## config.mk

```make
export PLATFORM = asap7
export DESIGN_NAME = apb_uart_tx_fifo
export DESIGN_NICKNAME = d
export VERILOG_FILES = /design/src/rtl/apb_uart_tx_fifo.sv
export SDC_FILE = /design/constraint.sdc
export NUM_CORES = 1
export LEC_CHECK = 0
export BUFFER_PORTS_ARGS = -buffer_cell BUFx2_ASAP7_75t_R
export CORE_MARGIN = 2.5
export CORE_UTILIZATION = 25
export CORNER = TC
export CTS_BUF_LIST = BUFx8_ASAP7_75t_R
export CTS_CLUSTER_DIAMETER = 20
export DETAILED_ROUTE_END_ITERATION = 10
export PLACE_DENSITY_LB_ADDON = 0.2
export SKIP_LAST_GASP = 1
export SLEW_MARGIN = 20
export SYNTH_ARGS = -nofsm -noshare
export SYNTH_HDL_FRONTEND = slang
export SYNTH_SLANG_ARGS = --single-unit
```

## constraint.sdc

```tcl
# times in ps, capacitances in fF
create_clock -name clk -period 757 [get_ports clk]
set_input_delay 0 -clock clk [delete_from_list [all_inputs] [get_ports clk]]
set_output_delay 0 -clock clk [all_outputs]
set_load 1 [all_outputs]
```

## src/rtl/apb_uart_tx_fifo.sv

```systemverilog
// Purpose: byte FIFO between the APB TX data register and the UART transmitter, with fill status, sticky overflow and a low-watermark interrupt.
// Latency: first-word-fall-through; a byte pushed at edge N is presented on tx_data_o/tx_valid_o right after edge N. irq_o lags count by one cycle.
// Backpressure: push_ready_o drops when full and does not depend on tx_ready_i; a push while full is dropped and sets overflow_o.
module apb_uart_tx_fifo #(
   parameter int DEPTH      = 16,
   parameter int DATA_WIDTH = 8,
   localparam int CNT_W     = $clog2(DEPTH) + 1
) (
   input  logic                  clk,
   input  logic                  reset,
   input  logic                  clr_i,
   input  logic                  push_valid_i,
   input  logic [DATA_WIDTH-1:0] push_data_i,
   output logic                  push_ready_o,
   output logic [DATA_WIDTH-1:0] tx_data_o,
   output logic                  tx_valid_o,
   input  logic                  tx_ready_i,
   output logic [CNT_W-1:0]      count_o,
   output logic                  empty_o,
   output logic                  full_o,
   output logic                  overflow_o,
   input  logic                  cfg_irq_en_i,
   input  logic [CNT_W-1:0]      cfg_thresh_i,
   output logic                  irq_o
);

   localparam int AW = $clog2(DEPTH);

   logic [DATA_WIDTH-1:0] mem [DEPTH];
   logic [AW-1:0]         rd_ptr;
   logic [AW-1:0]         wr_ptr;
   logic [CNT_W-1:0]      count;
   logic                  overflow;
   logic                  irq;
   logic                  push_fire;
   logic                  pop_fire;

   // Flags come only from the registered count, so ready never sees tx_ready_i.
   assign empty_o      = (count == '0);
   assign full_o       = (count == CNT_W'(DEPTH));
   assign push_ready_o = ~full_o;
   assign tx_valid_o   = ~empty_o;
   assign tx_data_o    = mem[rd_ptr];
   assign count_o      = count;
   assign overflow_o   = overflow;
   assign irq_o        = irq;

   assign push_fire = push_valid_i && push_ready_o;
   assign pop_fire  = tx_valid_o && tx_ready_i;

   // Pointer, count and overflow state; a clear wins over any concurrent push or pop.
   always_ff @(posedge clk) begin
      if (reset) begin
         rd_ptr   <= '0;
         wr_ptr   <= '0;
         count    <= '0;
         overflow <= 1'b0;
      end else if (clr_i) begin
         rd_ptr   <= '0;
         wr_ptr   <= '0;
         count    <= '0;
         overflow <= 1'b0;
      end else begin
         if (push_fire) begin
            wr_ptr <= wr_ptr + AW'(1);
         end
         if (pop_fire) begin
            rd_ptr <= rd_ptr + AW'(1);
         end
         if (push_fire && !pop_fire) begin
            count <= count + CNT_W'(1);
         end else if (pop_fire && !push_fire) begin
            count <= count - CNT_W'(1);
         end
         if (push_valid_i && full_o) begin
            overflow <= 1'b1;
         end
      end
   end

   // Storage is not reset; a write only lands when the push is actually accepted.
   always_ff @(posedge clk) begin
      if (!reset && !clr_i && push_fire) begin
         mem[wr_ptr] <= push_data_i;
      end
   end

   // Low-watermark level interrupt, registered from the pre-edge count.
   always_ff @(posedge clk) begin
      if (reset) begin
         irq <= 1'b0;
      end else begin
         irq <= cfg_irq_en_i && (count <= cfg_thresh_i);
      end
   end

endmodule
```

==> flow_summary.ini, run 1 <==
[outcome]
status = finished, final reports clean

[floorplanning]
fp.dieH_um = 25.26
die_width_um = 25.26
fp.dieArea_um2 = 637.8
start_util = 0.2542
rows = 74
ios = 38
coreArea_um2 = 403.5

[pwr]
leakagePower_uw = 0.09884
switching_share = 0.2626
p_int_uw = 362.9
seqPwrFrac = 0.517
p_switching_uw = 129.2
finalPower_uw = 492.2
ir_worst_vdd_mv = 1.155
p_per_area_nw_per_um2 = 4545
clkPwrFrac = 0.362
p_comb_frac = 0.121

[routing]
highest_layer = M5
drc = 0
firstDrtPassIters = 4
vias = 6802
antenna_left = 0
wl_m3_um = 1040
dr_wl_m4_um = 116
wl_m2_um = 1088
wirelength_um = 2295
drt-initial-drc-count = 167
vias_per_cell = 6.934
detail_route.wl_per_cell_um = 2.339

[synthesis]
synth_cell_types = 31
synthesis.area_um2 = 102.6
avgSynthCellArea_um2 = 0.1259
yosys_warnings = 1
synth_seq_cells = 147
seq_area_frac_synth = 0.4179
syn_inst = 815
syn_nets = 835

[timing]
period_share = 0.5708
slew_violations = 0
rsz0062_at_grt = false
hold_violations = 0
finalSetupViolCount = 0
worstMarginPinSlew_ps = 197.7
period_minus_slack_ps = 432.1
setup_tns_ps = 0
fin_skew_ps = 4.672
relSlewSlack = 0.3823
fmax_ghz = 2.314
setup_slack_ps = 324.9
hold_slack_ps = 2.855

[worst_setup_path]
cp-start-kind = register
cp.required_ps = 757
critPathArrivalTime_ps = 432
critPathKind = reg2out
cp-end-kind = output pin
cp_max_fo = 48

[final_layout]
drive_gt1_frac = 0.2653
diodes = 0
final_core_util = 0.2684
nets = 840
synthToLayoutAreaGrowth_pct = 5.573

[global_routing]
grt_remaining_overflow = 0
grt_pass1_wl_um = 3434
grt_pass1_vias = 6009
grtUsageTotal = 0.04308
grt_max_degree = 65

[place]
pre_cts_ws_ps = 380.1
place.gp.congestion = 0.5289
hpwlAfterDp_um = 1470
port_buffers = 37

[clock_tree]
cts_tree = built
cts_made_buffers = 17
clock_tree.root_cell = BUFx8
cts_setup_buffers = 0
cts_sinks = 147
clock_latency_ps = 65
cts_max_level = 4
path_clk_slew_ps = 17
clockBufferDepth = 2

[min_path]
worstHoldPathType = in2reg

[run]
maxCapViolCount = 0
[what timing repair did]
action / in CTS / in global routing
endpoints found under the hold margin: 128 / 0
gates resized for setup: 0 / 0
hold buffers: 18 / 0
[cell usage after synthesis, drive strengths merged]
cell type,n,area [um^2]
FA,1,0.2041
AND2,11,0.9623
BUF,71,6.940
OR5,1,0.1166
NAND2,94,8.223
OR3,13,1.137
DFFHQN,147,42.87
AO22,1,0.1312
OA21,26,2.654
XNOR2,4,0.6415
XOR2,2,0.3208
OR2,3,0.2624
AND4,11,1.123
NOR2,100,8.748
OA33,8,1.166
MAJ,3,0.3937
OA211,68,7.932
OR4,15,1.531
AOI21,1,0.1166
AND3,29,2.537
OAI21,3,0.3499
INV,89,3.907
OA221,1,0.2333
AND5,1,0.1166
NAND3,1,0.1604
AO21,111,9.798
[per-stage QoR]
stage / cells / instance area, um^2
after floorplan: 815 / 102.6
after global placement: 931 / 102.8
after detailed placement: 931 / 102.8
after CTS: 981 / 108.3
after global routing: 981 / 108.3
final: 981 / 108.3
[routing by layer]
metal	up-vias	global-route usage
M7	-	0
M6	0	0
M5	0	0.01091
M4	42	0.01194
M3	213	0.08031
M2	3825	0.1066
M1	2722	-
[cells in the final DEF (no fill, tap or decap), drive strengths merged, types with 2 or more instances in the layout]
cell type and instances:
OR3 13, NAND2 94, OA21 26, INV 104, OA211 68, AND4 11, OR4 15, AO21 111
MAJ 3, DFFHQN 147, XNOR2 4, NOR2 100, BUF 74, OR2 3, OA33 8, AND2 11
XOR2 2, OAI21 3, AND3 29
[state kept, by name, summed over array words and instances, names as in the netlist, named ones only]
register and cells:
overflow_o 1, rd_ptr 4, mem 128, wr_ptr 4, count_o 5, irq_o 1
[critical path, stage by stage (launching register included)]
cell and delay, ps:
DFFHQNx2 116, BUFx3 90, NAND2x1 16, OA211x2 42
OR4x1 43, AND3x1 21, BUFx2 21
[area by class of cell]
class	count	area, um^2
flip-flops and latches	147	42.89
repair buffers	57	4.184
multi-input cells	508	48.86
well taps	148	4.316
inverters	89	3.907
fillers	1845	295.2
clock buffers	17	2.974
clock inverters	15	1.152
[power by group through the flow]
| stage | clock (uW) | sequential [uW] | combinational (uW) |
|---|---|---|---|
| floorplan | 0 | 261 | 48.7 |
| global placement | 0 | 262 | 59.3 |
| detailed placement | 0 | 262 | 59.3 |
| CTS | 181 | 255 | 61.1 |
| global route | 189 | 255 | 63.8 |
| finish | 178 | 254 | 59.7 |
[path summary, 6_finish.rpt]
kind / from / end / slack [ps] / depth (start not counted)
min: push_data_i[0] / mem[5][0]$_DFFE_PP_ / 3 / 3
max: register / tx_data_o[5] / 325 / 6
min reg2reg: mem[6][7]$_DFFE_PP_ / mem[6][7]$_DFFE_PP_ / 65 / 2
max reg2reg: count_o[3]$_SDFFE_PP0P_ / mem[12][2]$_DFFE_PP_ / 373 / 5
[cell families (layout without fill, tap and decap cells)]
kind of cell,Yosys count,after routing,share of synthesized area
xor gates and xnor gates,6,6,0.009382
buffers and inverters,160,178,0.1058
AOI/OAI and AO/OA,219,219,0.2182
adders and majority gates,4,4,0.005828
DFF,147,147,0.4179
and+or+nand+nor,279,279,0.2429
Power figures use the tool's default switching activity.
==> run 2: changes to the inputs <==
==> constraint.sdc (replaced) <==
# times in ps, capacitances in fF
create_clock -name clk -period 393 [get_ports clk]
set_input_delay 0 -clock clk [delete_from_list [all_inputs] [get_ports clk]]
set_output_delay 0 -clock clk [all_outputs]
set_load 1 [all_outputs]
==> run 2 against run 1 <==
Sequential cell count unchanged; final area increased by 1.6%; sequential share of layout area decreased by 0.61 points; utilization increased by 0.42 points; via count decreased by 1.2%; clock skew increased by 0.33 ps; worst hold slack improved by 1.1 ps; combinational power increased by 100%; clock power increased by 82%; sequential power increased by 93%; critical path type unchanged; largest cell class unchanged; highest routed layer unchanged.
==> flow_summary.ini, run 2 (synthesis results as in run 1) <==
[timing]
hold_slack_ps = 4.002
hold_violations = 0
fin_skew_ps = 5.004
setup_tns_ps = 0
finalSetupViolCount = 0
slew_violations = 0
relSlewSlack = 0.4818
period_share = 0.9614
worstMarginPinSlew_ps = 165.8
period_minus_slack_ps = 377.8
fmax_ghz = 2.647
rsz0062_at_grt = false

[run]
maxCapViolCount = 0

[worst_setup_path]
r2r-start = count_o[2]$_SDFFE_PP0P_
cp_max_fo = 73
cp-end-kind = output pin
critPathKind = reg2out
critPathArrivalTime_ps = 378
slowest_stage = OA211x2
cp.required_ps = 393
critPathMaxStageDelay_ps = 77
cp-start-kind = register
path_cells = BUFx8, OA211x2, OR4x1, AND3x1, BUFx2

[final_layout]
top_register = mem
layout_commonest_cell = DFFHQNx1
diodes = 0
final_core_util = 0.2725
synthToLayoutAreaGrowth_pct = 7.221
final_cell_mix = 145 x DFFHQNx1, 105 x AO21x1, 100 x NOR2x1, 95 x INVx1, 94 x NAND2x1
nets = 859
drive_gt1_frac = 0.2770
largest_register_ff_count = 128

[routing]
wirelength_um = 2371
antenna_left = 0
vias_per_cell = 6.719
drt-initial-drc-count = 138
wl_m2_um = 1126
vias = 6719
detail_route.wl_per_cell_um = 2.371
dr_wl_m4_um = 111
firstDrtPassIters = 3
wl_m3_um = 1077
drc = 0

[min_path]
hold_start = push_data_i[6]
worstHoldPathType = in2reg

[floorplanning]
coreArea_um2 = 403.5
die_width_um = 25.26
fp.dieH_um = 25.26
ios = 38
rows = 74
fp.dieArea_um2 = 637.8
start_util = 0.2542

[place]
hpwlAfterDp_um = 1542
port_buffers = 37
place.gp.congestion = 0.5351

[clock_tree]
cts_made_buffers = 17
cts_tree = built
cts_max_level = 4
clockBufferDepth = 2
clock_latency_ps = 64
cts_sinks = 147
path_clk_slew_ps = 17
clock_tree.root_cell = BUFx8

[global_routing]
grt_remaining_overflow = 0
grt_pass1_vias = 6166
grtUsageTotal = 0.04484
grt_max_degree = 74
grt_pass1_wl_um = 3563

[pwr]
leakagePower_uw = 0.1029
ir_worst_vdd_mv = 1.766
p_per_area_nw_per_um2 = 8487

[outcome]
status = finished, final reports clean
## run 2: path summary, 6_finish.rpt
kind,depth (start not counted),slack [ps],end
min reg2reg,2,66,mem[6][7]$_DFFE_PP_
min,3,4,mem[3][6]$_DFFE_PP_
max reg2reg,10,66,count_o[3]$_SDFFE_PP0P_
max,5,15,tx_data_o[2]
## run 2: cell type report
class | count | area (um^2)
Timing Repair Buffer | 76 | 6.080
Tap cell | 148 | 4.316
Inverter | 89 | 3.922
Sequential cell | 147 | 42.89
Fill cell | 1842 | 293.5
Clock inverter | 14 | 0.7582
Clock buffer | 18 | 3.149
Multi-Input combinational cell | 508 | 48.86
## run 2: metal layers
layer  track usage  vias up  part of all wire
M7               0        -                 0
M6               0        0                 0
M5         0.01128        0             0.023
M4         0.01452       45             0.047
M3         0.08351      194              0.45
M2          0.1092     3720              0.47
M1               -     2760                 -
## run 2: where the power goes
part / internal, uW / switching [uW]
Combinational: 66.5 / 53.1
Sequential: 473 / 16.6
Clock: 163 / 161
Total: 703 / 231
## run 2: through the flow
step / cells / cell area [um^2] / worst slack, ps / total power (uW)
final: 1000 / 110.0 / 15.15 / 933.4
after floorplan: 815 / 102.6 / 63.10 / 595.6
after global placement: 950 / 104.7 / 61.77 / 623.8
after CTS: 998 / 109.8 / 8.987 / 944.4
after detailed placement: 950 / 104.7 / 61.61 / 623.1
after global routing: 1000 / 110.0 / 4.254 / 963.2
## run 2: what timing repair did
item                                   CTS  global route
endpoints found under the hold margin  129             0
resized for setup                        0             2
setup endpoints to repair                0             8
setup buffers                            0             2
hold buffers                            16             0
## run 2: critical path: cells and delay by family (launching register included)
family	cells	cell delay, ps
DFF	1	70
and+or+nand+nor	2	59
buffers and inverters	2	68
AOI/OAI and AO/OA	1	77
==> run 3: changes to the inputs <==
==> constraint.sdc (replaced) <==
# times in ps, capacitances in fF
create_clock -name clk -period 430 [get_ports clk]
set_input_delay 0 -clock clk [delete_from_list [all_inputs] [get_ports clk]]
set_output_delay 0 -clock clk [all_outputs]
set_load 1 [all_outputs]
==> run 3 against run 2 <==
Clock-buffer cell count rose by 1; first-iteration DRC count fell by 14%; critical path depth did not move; non-clock buffer count fell by 5; register-to-register slack improved by 15 ps; worst setup slack improved by 36 ps.
==> flow_summary.ini, run 3 (synthesis results as in run 1) <==
[final_layout]
stdcell_count = 995
nets = 854
top_register = mem
final_area_um2 = 109.7
largest_register_ff_count = 128
synthToLayoutAreaGrowth_pct = 6.923
final_cell_mix = 145 x DFFHQNx1, 105 x AO21x1, 100 x NOR2x1, 94 x NAND2x1, 92 x INVx1
layout_commonest_cell = DFFHQNx1
drive_gt1_frac = 0.2763
fillers = 1880
diodes = 0

[clock_tree]
cts_sinks = 147
ctsHoldBuffers = 18
clockBufferDepth = 2
path_clk_slew_ps = 17
cts_tree = built
clock_tree.root_cell = BUFx8
ctsResizeCount = 0
cts_max_level = 4
cts_made_buffers = 17
clock_latency_ps = 64
cts_setup_buffers = 0

[routing]
drt-initial-drc-count = 119
antenna_left = 0
firstDrtPassIters = 3
wl_m2_um = 1105
dr_wl_m4_um = 99
wirelength_um = 2278
vias = 6657
wl_m3_um = 1013
detail_route.wl_per_cell_um = 2.289
drc = 0
vias_per_cell = 6.690

[worst_setup_path]
path_delay_family = compound AO/OA/AOI/OAI gates
path_cells = BUFx10, OA211x2, OA33x2, AND3x1, BUFx2
critPathKind = reg2out
crit_buf_inv = 2
cp-end-kind = output pin
cp-start-kind = register
slowest_stage = DFFHQNx2
cp_max_fo = 64
critPathMaxStageDelay_ps = 94
cp.required_ps = 430
critPathArrivalTime_ps = 379

[timing]
fin_skew_ps = 4.745
relSlewSlack = 0.5094
hold_violations = 0
setup_tns_ps = 0
rsz0062_at_grt = false
slew_violations = 0
worstMarginPinSlew_ps = 157.0
period_share = 0.8808
finalSetupViolCount = 0
period_minus_slack_ps = 378.7
fmax_ghz = 2.640

[pwr]
switching_share = 0.2514
p_per_area_nw_per_um2 = 7923
p_switching_uw = 218.4
seqPwrFrac = 0.515
p_comb_frac = 0.124
clkPwrFrac = 0.362
leakagePower_uw = 0.1020
p_int_uw = 650.4
ir_worst_vdd_mv = 2.320

[global_routing]
grt_pass1_wl_um = 3426
grt_remaining_overflow = 0
grtUsageTotal = 0.04292
grt_max_degree = 65
grt_pass1_vias = 6006

[floorplanning]
fp.dieH_um = 25.26
start_util = 0.2542
die_width_um = 25.26
rows = 74
coreArea_um2 = 403.5
fp.dieArea_um2 = 637.8
ios = 38

[place]
place.gp.congestion = 0.5269
hpwlAfterDp_um = 1485
place_inst = 945
port_buffers = 37
dpl_cell_area_um2 = 104.2

[min_path]
worstHoldPathType = in2reg

[outcome]
status = finished, final reports clean

[run]
maxCapViolCount = 0
==> run 3: worst reg2reg max path: cells and delay by family, from the launching register on <==
| family | cells | stage delay, ps |
|---|---|---|
| simple gates | 4 | 152 |
| flops | 1 | 72 |
| fa+ha+maj | 2 | 52 |
| compound gates | 2 | 38 |
| buf+inv | 2 | 26 |
==> run 3: path summary, 6_finish.rpt <==
check,end,cells after the start,slack (ps),from
max,tx_data_o[5],5,51,register
min,mem[5][2]$_DFFE_PP_,3,3,push_data_i[2]
max reg2reg,count_o[3]$_SDFFE_PP0P_,10,81,count_o[3]$_SDFFE_PP0P_
min reg2reg,mem[6][6]$_DFFE_PP_,2,65,mem[6][6]$_DFFE_PP_
==> run 3: area by class of cell <==
cell class | count | area, um^2 | area share
clock buffers | 19 | 3.324 | 0.03031
clock inverters | 13 | 0.8456 | 0.007711
inverters | 89 | 3.907 | 0.03563
multi-input cells | 508 | 48.86 | 0.4455
flip-flops and latches | 147 | 42.89 | 0.3911
well taps | 148 | 4.316 | 0.03935
repair buffers | 71 | 5.526 | 0.05039
==> run 3: through the flow <==
stage | hold slack (ps) | worst slack (ps) | utilization | total power (uW)
floorplan | 8.199 | 100.1 | - | 544.3
detailed placement | 39.52 | 76.56 | 0.2582 | 567.4
CTS | 0.2202 | 41.75 | 0.2718 | 878.0
global placement | 39.60 | 77.72 | 0.2582 | 567.7
finish | 2.900 | 51.25 | 0.2718 | 868.9
global route | 2.437 | 34.16 | 0.2718 | 895.4
==> run 3: layer usage <==
metal	part of all wire	global-route usage
M6	0	0
M2	0.49	0.1059
M3	0.44	0.07838
M7	0	0
M5	0.026	0.01177
M4	0.043	0.01338
==> run 3: power by group through the flow <==
stage,logic [uW],registers [uW],clock network [uW]
2_1_floorplan,85.6,459,0
3_3_place_gp,107,461,0
3_5_place_dp,107,461,0
4_1_cts,110,447,321
5_1_grt,114,447,334
6_report,107,447,314
